### config.mk
export PLATFORM = asap7
export DESIGN_NAME = servo_pwm_slew
export DESIGN_NICKNAME = d
export VERILOG_FILES = /design/src/rtl/servo_pkg.sv /design/src/rtl/servo_frame_timer.sv /design/src/rtl/servo_pwm_slew.sv
export SDC_FILE = /design/constraint.sdc
export NUM_CORES = 1
export LEC_CHECK = 0
export BUFFER_PORTS_ARGS = -buffer_cell BUFx2_ASAP7_75t_R
export CELL_PAD_IN_SITES_DETAIL_PLACEMENT = 1
export CELL_PAD_IN_SITES_GLOBAL_PLACEMENT = 2
export CORE_MARGIN = 1
export CORE_UTILIZATION = 40
export CORNER = WC
export CTS_CLUSTER_DIAMETER = 25
export DETAILED_ROUTE_END_ITERATION = 16
export PLACE_DENSITY = 0.82
export SLEW_MARGIN = 40
export SYNTH_ARGS = -nofsm -noshare
export SYNTH_HDL_FRONTEND = slang
export SYNTH_HIERARCHICAL = 1
export SYNTH_MINIMUM_KEEP_SIZE = 0
export SYNTH_SLANG_ARGS = --single-unit
### constraint.sdc
# times in ps, capacitances in fF
create_clock -name clk25mhz -period 1565 [get_ports clk25mhz]
set_clock_uncertainty 20 [all_clocks]
set_input_delay 313 -clock clk25mhz [delete_from_list [all_inputs] [get_ports clk25mhz]]
set_output_delay 313 -clock clk25mhz [all_outputs]
set_load 3 [all_outputs]
### src/rtl/servo_pkg.sv
// Shared constants, duty types and the duty clamp helper for the servo PWM slice.
// Latency: n/a (package only).
// Backpressure: n/a.
package servo_pkg;

    localparam int DUTY_W = 10;

    // Production defaults: 25 MHz clock, 32 us per duty unit, 20 ms frame.
    localparam int DEF_TICK_CYCLES  = 800;
    localparam int DEF_PERIOD_TICKS = 625;
    localparam int DEF_DUTY_MIN     = 15;
    localparam int DEF_DUTY_MAX     = 75;
    localparam int DEF_DUTY_RESET   = 45;
    localparam int DEF_SLEW_STEP    = 2;

    typedef logic [DUTY_W-1:0] duty_t;
    // One extra bit so stepping near 0 or full scale cannot wrap.
    typedef logic [DUTY_W:0]   duty_ext_t;

    function automatic duty_ext_t clamp_duty(input duty_t d, input int lo, input int hi);
        duty_ext_t de;
        de = {1'b0, d};
        if (de < duty_ext_t'(lo)) begin
            return duty_ext_t'(lo);
        end
        if (de > duty_ext_t'(hi)) begin
            return duty_ext_t'(hi);
        end
        return de;
    endfunction

endpackage

### src/rtl/servo_frame_timer.sv
// Frame timebase: sub_cnt divides the clock into duty units, frame_tick counts units per frame.
// Latency: frame_last/frame_start are combinational from the counters; frame_tick_nxt is the next-state value.
// Backpressure: none, free-running.
// Ports: clk25mhz, reset (sync, active-high) in; frame_tick_nxt, frame_last, frame_start out.
module servo_frame_timer
    import servo_pkg::*;
#(
    parameter int TICK_CYCLES  = DEF_TICK_CYCLES,
    parameter int PERIOD_TICKS = DEF_PERIOD_TICKS,
    localparam int SUB_W  = (TICK_CYCLES  > 1) ? $clog2(TICK_CYCLES)  : 1,
    localparam int TICK_W = (PERIOD_TICKS > 1) ? $clog2(PERIOD_TICKS) : 1
) (
    input  logic              clk25mhz,
    input  logic              reset,
    output logic [TICK_W-1:0] frame_tick_nxt,
    output logic              frame_last,
    output logic              frame_start
);

    logic [SUB_W-1:0]  sub_cnt;
    logic [SUB_W-1:0]  sub_cnt_nxt;
    logic [TICK_W-1:0] frame_tick;
    logic              sub_wrap;

    assign sub_wrap   = (sub_cnt == SUB_W'(TICK_CYCLES - 1));
    assign frame_last = sub_wrap && (frame_tick == TICK_W'(PERIOD_TICKS - 1));

    // Gated by reset so the pulse is absent while held in reset yet present on
    // the very first cycle after release, when both counters sit at zero.
    assign frame_start = !reset && (sub_cnt == '0) && (frame_tick == '0);

    always_comb begin
        sub_cnt_nxt    = sub_wrap ? '0 : sub_cnt + SUB_W'(1);
        frame_tick_nxt = frame_tick;
        if (frame_last) begin
            frame_tick_nxt = '0;
        end else if (sub_wrap) begin
            frame_tick_nxt = frame_tick + TICK_W'(1);
        end
    end

    always_ff @(posedge clk25mhz) begin
        if (reset) begin
            sub_cnt    <= '0;
            frame_tick <= '0;
        end else begin
            sub_cnt    <= sub_cnt_nxt;
            frame_tick <= frame_tick_nxt;
        end
    end

endmodule

### src/rtl/servo_pwm_slew.sv
// Servo PWM stage: clamps and slew-limits the target duty, applies it only at frame boundaries.
// Latency: new duty/enable visible in the frame after the boundary that samples them; servoSignal registered, aligned with frame_start.
// Backpressure: none; duty_cycle_input and enable are sampled once per frame and otherwise ignored.
// Ports: clk25mhz, reset, enable, duty_cycle_input[9:0] in; servoSignal, active_duty[9:0], at_target, frame_start out.
module servo_pwm_slew
    import servo_pkg::*;
#(
    parameter int TICK_CYCLES  = DEF_TICK_CYCLES,
    parameter int PERIOD_TICKS = DEF_PERIOD_TICKS,
    parameter int DUTY_MIN     = DEF_DUTY_MIN,
    parameter int DUTY_MAX     = DEF_DUTY_MAX,
    parameter int DUTY_RESET   = DEF_DUTY_RESET,
    parameter int SLEW_STEP    = DEF_SLEW_STEP
) (
    input  logic              clk25mhz,
    input  logic              reset,
    input  logic              enable,
    input  logic [DUTY_W-1:0] duty_cycle_input,
    output logic              servoSignal,
    output logic [DUTY_W-1:0] active_duty,
    output logic              at_target,
    output logic              frame_start
);

    localparam int TICK_W = (PERIOD_TICKS > 1) ? $clog2(PERIOD_TICKS) : 1;

    logic [TICK_W-1:0] frame_tick_nxt;
    logic              frame_last;

    duty_ext_t tgt;
    duty_ext_t cur;
    duty_ext_t diff;
    duty_ext_t step;
    duty_ext_t duty_nxt;
    logic      gate_en;
    logic      gate_nxt;
    logic      going_up;

    servo_frame_timer #(
        .TICK_CYCLES  (TICK_CYCLES),
        .PERIOD_TICKS (PERIOD_TICKS)
    ) u_timer (
        .clk25mhz       (clk25mhz),
        .reset          (reset),
        .frame_tick_nxt (frame_tick_nxt),
        .frame_last     (frame_last),
        .frame_start    (frame_start)
    );

    // Step toward the clamped target by at most SLEW_STEP; a zero step size
    // means jump straight there. Taking the smaller of |diff| and the step
    // prevents overshoot.
    always_comb begin
        tgt      = clamp_duty(duty_cycle_input, DUTY_MIN, DUTY_MAX);
        cur      = {1'b0, active_duty};
        going_up = (tgt >= cur);
        diff     = going_up ? (tgt - cur) : (cur - tgt);
        step     = diff;
        if ((SLEW_STEP != 0) && (diff > duty_ext_t'(SLEW_STEP))) begin
            step = duty_ext_t'(SLEW_STEP);
        end
        duty_nxt = cur;
        gate_nxt = gate_en;
        if (frame_last) begin
            duty_nxt = going_up ? (cur + step) : (cur - step);
            gate_nxt = enable;
        end
    end

    // servoSignal is computed from next-state values so the first high cycle
    // of a frame coincides with frame_start instead of lagging by one clock.
    always_ff @(posedge clk25mhz) begin
        if (reset) begin
            active_duty <= DUTY_W'(DUTY_RESET);
            gate_en     <= 1'b0;
            servoSignal <= 1'b0;
            at_target   <= 1'b0;
        end else begin
            active_duty <= duty_nxt[DUTY_W-1:0];
            gate_en     <= gate_nxt;
            servoSignal <= gate_nxt && (32'(frame_tick_nxt) < 32'(duty_nxt));
            if (frame_last) begin
                at_target <= (duty_nxt == tgt);
            end
        end
    end

endmodule

==> results of run 1 <==
-- where the power goes --
part / switching, uW / internal [uW]
combinational: 6.28 / 4.95
sequential: 0.408 / 19.9
clock: 7.13 / 10.6
-- flip-flops by register name, indices dropped and copies added, names as in the netlist --
name / cells
active_duty: 10
servoSignal: 1
at_target: 1
u_timer/sub_cnt: 10
u_timer/frame_tick: 10
gate_en: 1
-- through the flow --
step	worst slack, ps	cell area [um2]
after global routing	105	53.8
final	131	53.8
after floorplan	191	50.2
after global placement	77.6	52.6
after detailed placement	53.2	52.7
after CTS	139	53.8
-- cells by family after synthesis --
family | Yosys count
DFF | 33
and+or+nand+nor | 185
adders and majority gates | 8
AOI/OAI and AO/OA | 100
xor gates and xnor gates | 33
buffers and inverters | 54
-- layer usage --
| layer | vias up | GRT usage, % | wire [um] |
|---|---|---|---|
| M1 | 1520 | - | - |
| M2 | 2209 | 21.3 | 519 |
| M3 | 210 | 14.4 | 516 |
| M4 | 25 | 1.31 | 83 |
| M5 | 0 | 1.43 | 22 |
| M6 | 0 | 0 | 0 |
| M7 | - | 0 | 0 |
-- worst paths after layout --
kind,slack [ps],cells after the start,end,startpoint
min,82,1,u_timer/frame_tick[8],u_timer/frame_tick[8]
min reg2reg,82,1,u_timer/frame_tick[8],u_timer/frame_tick[8]
max reg2reg,310,19,at_target,active_duty[5]
max,131,20,at_target,duty_cycle_input[7]
-- critical path, delay by kind of cell --
kind,cells,cell delay (ps)
XOR/XNOR,3,171
buffers and inverters,1,36
AO/OA/AOI/OAI,7,335
AND/OR/NAND/NOR,8,530
adder cells (fa/ha/maj),1,82
-- final cells by class --
class	instances	area [um2]
Clock buffer	7	1.06
Clock inverter	1	0.0729
Fill cell	814	69.9
Inverter	32	1.43
Multi-Input combinational cell	326	37.2
Sequential cell	33	9.65
Tap cell	82	2.39
Timing Repair Buffer	27	1.97
-- cells in the final DEF (no fill, tap or decap), types with 18 or more instances in the layout --
cell,count
OR2x2,18
INVx1,30
AND3x1,27
OR3x1,19
XNOR2x2,23
NOR2x1,27
AO21x1,18
DFFHQNx1,31
BUFx2,27
AND2x2,25
==> impl_metrics.csv, run 1 <==
group,metric,value,unit
cells_and_area,layoutNonFillerInstCount,508,
timing,hold_viol,0,
clock_network,clkSinkCount,33,
clock_network,ctsHoldBuffers,0,
clock_network,cts_buffers,5,
floorplanning,die-area,174,um2
power_and_ir_drop,power_density,930,mW/mm2
setup_path,end_kind,"flip-flop",
cells_and_area,diodes,0,
setup_path,arrival,1473,ps
timing,rsz0062_at_grt,"false",
worst_hold_path,hold_class,"flip-flop to flip-flop",
synth,seq_area_frac_synth,19.2,%
timing,max_slew_margin,44.5,%
synth,synth_comb_area_leader,"simple AND/OR/NAND/NOR gates",
drt,drt-initial-drc-count,78,
synth,syn_area,50.2,um2
synth,ys.flop_type,"DFFHQNx1",
synth,synth.most_common_cell,"DFFHQNx1",
global_route,grt-ovfl-total,0,
clock_network,clkSlewWorstSetupHoldPaths,33,ps
global_route,first_global_vias,3565,
timing,fmax,0.697,GHz
setup_path,cp_max_fo,15,
drt,ant_nets,0,
synth,netlist_top_cells_area,"DFFHQNx1 (19%), XNOR2x2 (7.3%), AND3x1 (4.7%), NOR2x1 (4.7%), AND2x2 (4.4%)",
synth,synth_compound_gate_area_share,25.5,%
run,cap_viol_max_count,0,
timing,setup_viol,0,
synth,avgSynthCellArea,0.122,um2
place,gp_congestion,0.563,
clock_network,cts_setup_buffers,0,
drt,wl,1.14,mm
floorplanning,die_h,13.2,um
timing,finalMaxSlewViolations,0,
floorplanning,dieWidth,13.2,um
synth,synth_nets,427,
clock_network,cts_resized,0,
timing,min_period,1434,ps
drt,drt-wirelength-per-cell,2.25,um
setup_path,startpoint_type,"input port",
cells_and_area,layout-drive-gt1-share,37.6,%
timing,fin_crit_sh,91.6,%
drt,vias,3964,
synth,synth_commonest_cells,"DFFHQNx1 (33), INVx1 (31), AND3x1 (27), NOR2x1 (27), AND2x2 (25)",
floorplanning,core_area,124,um2
power_and_ir_drop,p_leak,0.724,uW
clock_network,clk_latency,80,ps
cells_and_area,area_delta_synth_final,7.14,%
synth,ys_async_sr_fraction,0,%
clock_network,cts_tree,"built",
place,hpwlAfterDp,900,um
floorplanning,rows,41,
global_route,grt_pass1_wl,1.81,mm
place,port_buffers,25,
timing,holdWs,81.7,ps
synth,yosys_warnings,33,
synth,yosysTopAreaCellShare,19.2,%
timing,worst_pin_slew,178,ps
clock_network,clockBufferDepth,2,
status,status,"finished clean",
timing,fin_setup_tns,0,ps
synth,synthAdderAreaFrac,2.24,%
cells_and_area,utilization,43.5,%
power_and_ir_drop,total_power,50.1,uW
floorplanning,ioPinCount,26,
synth,synthSimpleGateAreaFrac,35.8,%
global_route,grt_usage,7.90,%
place,dp_cells,500,
power_and_ir_drop,vdd_drop_max,0.457,mV
global_route,grt_max_degree,22,
clock_network,htreeDepth,2,
synth,synth_area_leader_cell,"DFFHQNx1",
setup_path,required,1604,ps
synth,ys_ff_latch,33,
drt,drc,0,
setup_path,critPathKind,"input port to flip-flop",
clock_network,clockRootBuffer,"BUFx4",
cells_and_area,final_nets,439,
setup_path,crit_path_top_delay_cell,"OR4x1",
setup_path,critPathMaxStageDelay,111,ps
synth,syn_inst,413,
synth,synth-xor-area-share,10.6,%
floorplanning,start_util,40.6,%
synth,synth_cell_types,41,
drt,drt_pre_antenna_iters,3,
setup_path,crit_chain,"BUFx2 > OR4x1 > OR4x1 > NAND3x1 > AND4x2 > AO21x2 > AO22x1 > XNOR2x2 > AO211x2 > OR4x1 > FAx1 > AO21x1 > AO21x1 > OA211x2 > XNOR2x2 > XNOR2x2 > AND5x1 > AND4x1 > AND5x1 > OA21x2",
drt,vias_per_cell,7.80,
Power figures use the tool's default switching activity.
==> inputs of run 2 (changes only) <==
- GPL_TIMING_DRIVEN: unset -> 0
==> run 2 against run 1 <==
  * Routed wire length barely moved
  * Hold slack got worse by 2.6 ps
  * Critical endpoint unchanged
  * First-iteration DRC count fell by 18%
  * Worst setup slack improved by 24 ps
==> impl_metrics.csv, run 2 (synthesis gave the netlist of run 1 again) <==
group,metric,value,unit
status,status,"finished clean",
drt,drc,0,
setup_path,arrival,1450,ps
setup_path,rr_endpoint,"at_target",
timing,max_slew_margin,51.3,%
cells_and_area,final_nets,458,
place,port_buffers,24,
setup_path,crit-reg2reg-launch,"active_duty[6]",
floorplanning,core_area,124,um2
place,post-place-ws,74.3,ps
timing,rsz0062_at_grt,"false",
global_route,first_global_vias,3789,
run,cap_viol_max_count,0,
global_route,grt_pass1_wl,1.86,mm
timing,fin_crit_sh,90.1,%
clock_network,clkSlewWorstSetupHoldPaths,36,ps
cells_and_area,layout_common_cells,"BUFx2 (36), DFFHQNx1 (33), INVx1 (31), AND3x1 (27), NOR2x1 (27)",
power_and_ir_drop,vdd_drop_max,0.524,mV
clock_network,clockRootBuffer,"BUFx4",
clock_network,htreeDepth,2,
setup_path,critPathKind,"input port to flip-flop",
clock_network,cts_setup_buffers,0,
cells_and_area,utilization,44.9,%
setup_path,worstSetupStartpoint,"duty_cycle_input[7]",
cells_and_area,largestRegisters,"active_duty: 10 flops, u_timer/frame_tick: 10 flops, u_timer/sub_cnt: 10 flops",
place,hpwlAfterDp,921,um
drt,vias,3940,
clock_network,cts_resized,0,
drt,drt-wirelength-per-cell,2.17,um
worst_hold_path,min_from,"u_timer/frame_tick[8]",
setup_path,end_kind,"flip-flop",
floorplanning,ioPinCount,26,
worst_hold_path,hold_class,"flip-flop to flip-flop",
global_route,grt-ovfl-total,0,
timing,fin_setup_tns,0,ps
timing,hold_viol,0,
place,gp_congestion,0.575,
floorplanning,die-area,174,um2
setup_path,ff2ff_setup_slack,372,ps
floorplanning,start_util,40.6,%
timing,worst_pin_slew,156,ps
clock_network,clkSinkCount,33,
place,dp_cells,519,
clock_network,cts_buffers,5,
floorplanning,die_h,13.2,um
timing,setup_viol,0,
timing,finalMaxSlewViolations,0,
power_and_ir_drop,power_density,913,mW/mm2
cells_and_area,layout_commonest_cell,"BUFx2",
cells_and_area,layoutNonFillerInstCount,527,
drt,drt_pre_antenna_iters,3,
global_route,grt_max_degree,13,
drt,ant_nets,0,
floorplanning,rows,41,
clock_network,ctsHoldBuffers,0,
worst_hold_path,holdPathStages,1,
timing,fin_ws,155,ps
setup_path,required,1605,ps
global_route,grt_usage,8.04,%
cells_and_area,layout-drive-gt1-share,39.6,%
timing,min_period,1410,ps
setup_path,cp_max_fo,10,
cells_and_area,diodes,0,
power_and_ir_drop,total_power,50.7,uW
power_and_ir_drop,p_leak,0.768,uW
worst_hold_path,hold-path-endpoint,"u_timer/frame_tick[8]",
drt,drt-initial-drc-count,64,
cells_and_area,area_delta_synth_final,10.5,%
setup_path,worstRegToRegCells,21,
drt,wl,1.14,mm
drt,vias_per_cell,7.48,
clock_network,clockBufferDepth,2,
clock_network,clk_latency,80,ps
clock_network,cts_tree,"built",
setup_path,startpoint_type,"input port",
floorplanning,dieWidth,13.2,um
timing,fmax,0.709,GHz
-- run 2: layout make-up --
class                           instances  area [um2]
Fill cell                             843        68.2
Clock inverter                          1      0.0729
Tap cell                               82        2.39
Multi-Input combinational cell        326        37.2
Timing Repair Buffer                   24        1.75
Buffer                                 22        1.95
Clock buffer                            7        1.06
Sequential cell                        33        9.62
Inverter                               32        1.41
-- run 2: per-layer routing --
layer	vias up	global-route usage (%)	wire, um
M1	1558	-	-
M2	2196	20.6	518
M3	163	15.5	533
M4	23	1.40	68
M5	0	1.50	21
M6	0	0	0
M7	-	0	0
-- run 2: critical path, cell delays in order --
cell and delay [ps]:
BUFx2 36, OR4x1 68, BUFx6f 39, OR4x1 69, NAND3x1 35, AND4x2 70
AOI21x1 30, OA211x2 73, OR3x1 53, AOI211x1 37, AND3x1 53, AND3x1 48
FAx1 60, AO21x1 58, AO21x1 37, OA211x2 56, XNOR2x2 55, XNOR2x2 49
AND5x1 60, AND4x1 50, AND5x1 63, OA21x2 33
-- run 2: worst max-delay path by stage --
stage                            to
after floorplan           at_target
after global placement    at_target
after detailed placement  at_target
after CTS                 at_target
after global routing      at_target
final                     at_target
-- run 2: metrics by stage --
stage | instance area [um2] | hold slack, ps
global route | 55.5 | 82.7
floorplan | 50.2 | 66.4
finish | 55.5 | 79.1
CTS | 55.5 | 79.2
detailed placement | 54.4 | 78.9
global placement | 54.4 | 77.1
-- run 2: power breakdown --
part	internal (uW)	leakage, uW	switching [uW]
Combinational	5.24	0.660	6.34
Clock	10.6	0.0211	7.36
Sequential	19.9	0.0872	0.411
==> inputs of run 3 (changes only) <==
- PLACE_DENSITY: 0.82 -> 0.83
- SYNTH_HIERARCHICAL: 1 -> unset
- SYNTH_MINIMUM_KEEP_SIZE: 0 -> unset
==> run 3 against run 2 <==
  * Final cell count fell by 2.8%
  * Non-clock buffer count is 2 lower
  * Maximum frequency down 8.1%
  * Critical path depth rose by 4
  * Worst setup slack got worse by 130 ps
  * Via count decreased by 4.0%
  * Core utilization increased by 0.32 points
  * Power down 14%
  * Largest cell class unchanged
  * Highest routed layer unchanged
==> impl_metrics.csv, run 3 <==
group,metric,value,unit
status,status,"finished clean",
floorplanning,start_util,40.8,%
timing,finalMaxSlewViolations,0,
cells_and_area,design_area,53.0,um2
global_route,grt_max_degree,11,
timing,setup_viol,0,
timing,holdWs,84.0,ps
synth,synth_area_leader_cell,"DFFHQNx1",
floorplanning,ioPinCount,26,
setup_path,critPathKind,"input port to flip-flop",
synth,ys_ff_latch,33,
timing,max_slew_margin,61.9,%
timing,hold_viol,0,
timing,worst_pin_slew,122,ps
setup_path,worstRegToRegCells,23,
setup_path,cp_num_cells,26,
synth,synth_commonest_cells,"AND2x2 (34), DFFHQNx1 (33), AND3x1 (28)",
global_route,grt_usage,7.96,%
floorplanning,die-area,167,um2
drt,wl,1.07,mm
floorplanning,die_h,12.9,um
setup_path,end_kind,"flip-flop",
global_route,grt_pass1_wl,1.73,mm
cells_and_area,diodes,0,
global_route,first_global_vias,3620,
clock_network,ctsHoldBuffers,0,
cells_and_area,final_nets,446,
cells_and_area,largestRegisters,"active_duty: 10 flops, u_timer.frame_tick: 10 flops, u_timer.sub_cnt: 10 flops",
setup_path,critPathMaxStageDelay,79,ps
drt,drt_pre_antenna_iters,4,
drt,vias,3781,
synth,yosys_warnings,1,
floorplanning,core_area,117,um2
clock_network,cts_buffers,5,
place,postPlaceCellArea,51.7,um2
setup_path,worstSetupStartpoint,"duty_cycle_input[3]",
clock_network,htreeDepth,2,
setup_path,crit_end,"servoSignal",
cells_and_area,layout-drive-gt1-share,41.4,%
setup_path,crit_path_top_delay_cell,"OR4x1",
drt,vias_per_cell,7.38,
timing,fmax,0.651,GHz
setup_path,required,1622,ps
place,dp_cells,503,
floorplanning,dieWidth,12.9,um
synth,yosysTopAreaCellShare,20.1,%
setup_path,arrival,1593,ps
synth,seq_area_frac_synth,20.1,%
synth,avgSynthCellArea,0.119,um2
cells_and_area,layout_common_cells,"BUFx2 (38), AND2x2 (34), DFFHQNx1 (33), AND3x1 (28), INVx1 (27)",
synth,ys_async_sr_fraction,0,%
timing,fin_setup_tns,0,ps
synth,synth_nets,415,
power_and_ir_drop,power_density,823,mW/mm2
clock_network,clockRootBuffer,"BUFx4",
drt,drc,0,
clock_network,clkSinkCount,33,
run,cap_viol_max_count,0,
synth,syn_inst,401,
worst_hold_path,hold_class,"flip-flop to flip-flop",
setup_path,ff2ff_setup_slack,228,ps
cells_and_area,fill_cells,828,
setup_path,cp_max_fo,10,
place,gp_congestion,0.593,
clock_network,clk_latency,79,ps
synth,netlist_top_cells_area,"DFFHQNx1 (20%), XNOR2x2 (8.1%), AND2x2 (6.2%), AND3x1 (5.1%), OR3x1 (4.6%)",
drt,drt-wirelength-per-cell,2.09,um
synth,ys.flop_type,"DFFHQNx1",
setup_path,critPathBufInv,5,
setup_path,rr_endpoint,"servoSignal",
clock_network,clockBufferDepth,2,
cells_and_area,area_delta_synth_final,10.8,%
drt,ant_nets,0,
setup_path,crit_family,"simple AND/OR/NAND/NOR gates",
synth,synth.most_common_cell,"AND2x2",
synth,syn_area,47.8,um2
setup_path,crit-reg2reg-launch,"active_duty[1]",
timing,fin_crit_sh,98.1,%
place,hpwlAfterDp,867,um
global_route,grt-ovfl-total,0,
cells_and_area,layout_commonest_cell,"BUFx2",
timing,rsz0062_at_grt,"false",
place,port_buffers,22,
cells_and_area,layoutNonFillerInstCount,512,
floorplanning,rows,40,
drt,drt-initial-drc-count,102,
clock_network,cts_tree,"built",
power_and_ir_drop,p_leak,0.777,uW
clock_network,clkSlewWorstSetupHoldPaths,32,ps
power_and_ir_drop,vdd_drop_max,0.576,mV
synth,synth_cell_types,41,
setup_path,startpoint_type,"input port",
timing,min_period,1536,ps
run 3: layout make-up:
cell class / count / area (um2) / share of cell area [%]
sequential: 33 / 9.62 / 18.2
clock buffer: 7 / 1.06 / 2.01
buffer: 20 / 1.72 / 3.25
tap: 80 / 2.33 / 4.41
multi-input combinational: 319 / 35.2 / 66.4
timing repair buffer: 24 / 1.75 / 3.30
inverter: 29 / 1.30 / 2.45
run 3: worst min path at each step:
stage	from	endpoint	slack [ps]	cells after the start
2_1_floorplan	u_timer.sub_cnt[3]	u_timer.sub_cnt[3]	78	2
3_3_place_gp	u_timer.sub_cnt[5]	u_timer.sub_cnt[5]	81	2
6_report	u_timer.sub_cnt[5]	u_timer.sub_cnt[5]	84	2
5_1_grt	u_timer.sub_cnt[6]	u_timer.sub_cnt[6]	90	2
4_1_cts	u_timer.sub_cnt[5]	u_timer.sub_cnt[5]	85	2
3_5_place_dp	u_timer.sub_cnt[2]	u_timer.sub_cnt[2]	84	2
run 3: metrics by stage:
| stage | worst slack [ps] | power, uW | util (%) |
|---|---|---|---|
| floorplan | 39.7 | 25.9 | - |
| global placement | -47.0 | 27.0 | 44.1 |
| detailed placement | -52.8 | 27.1 | 44.1 |
| CTS | 31.4 | 43.8 | 45.0 |
| global route | 5.62 | 44.9 | 45.2 |
| finish | 29.5 | 43.6 | 45.2 |
run 3: routing by layer:
layer	wire (um)	vias to the layer above	GRT usage [%]
M3	503	143	15.8
M7	0	-	0
M6	0	0	0
M1	-	1501	-
M2	487	2108	20.1
M5	22	0	1.22
M4	59	29	1.47
run 3: cells by family after synthesis:
logic type,after synthesis,share of synthesized area (%)
AND/OR/NAND/NOR,190,37.2
AO/OA/AOI/OAI,91,23.8
buffers and inverters,49,6.31
XOR/XNOR,33,11.1
flip-flops,33,20.1
adder cells (fa/ha/maj),5,1.52
run 3: worst register-to-register path, delay by kind of cell, from the launching register on:
kind                     cells  stage delay (ps)
AO/OA/AOI/OAI                9              416
AND/OR/NAND/NOR              7              407
buffers and inverters        3              159
adder cells (fa/ha/maj)      2              113
flip-flops                   1              111
XOR/XNOR                     2              110
run 3: timing repair:
item                       4_1_cts  5_1_grt
setup endpoints to repair        0        1
hold endpoints to repair         0        0
gates resized for setup          0        0
setup buffers                    0        2
run 3: report_power, final:
group          internal [uW]  switching, uW
logic                   2.57           3.07
registers               19.8          0.178
clock network           10.4           6.79
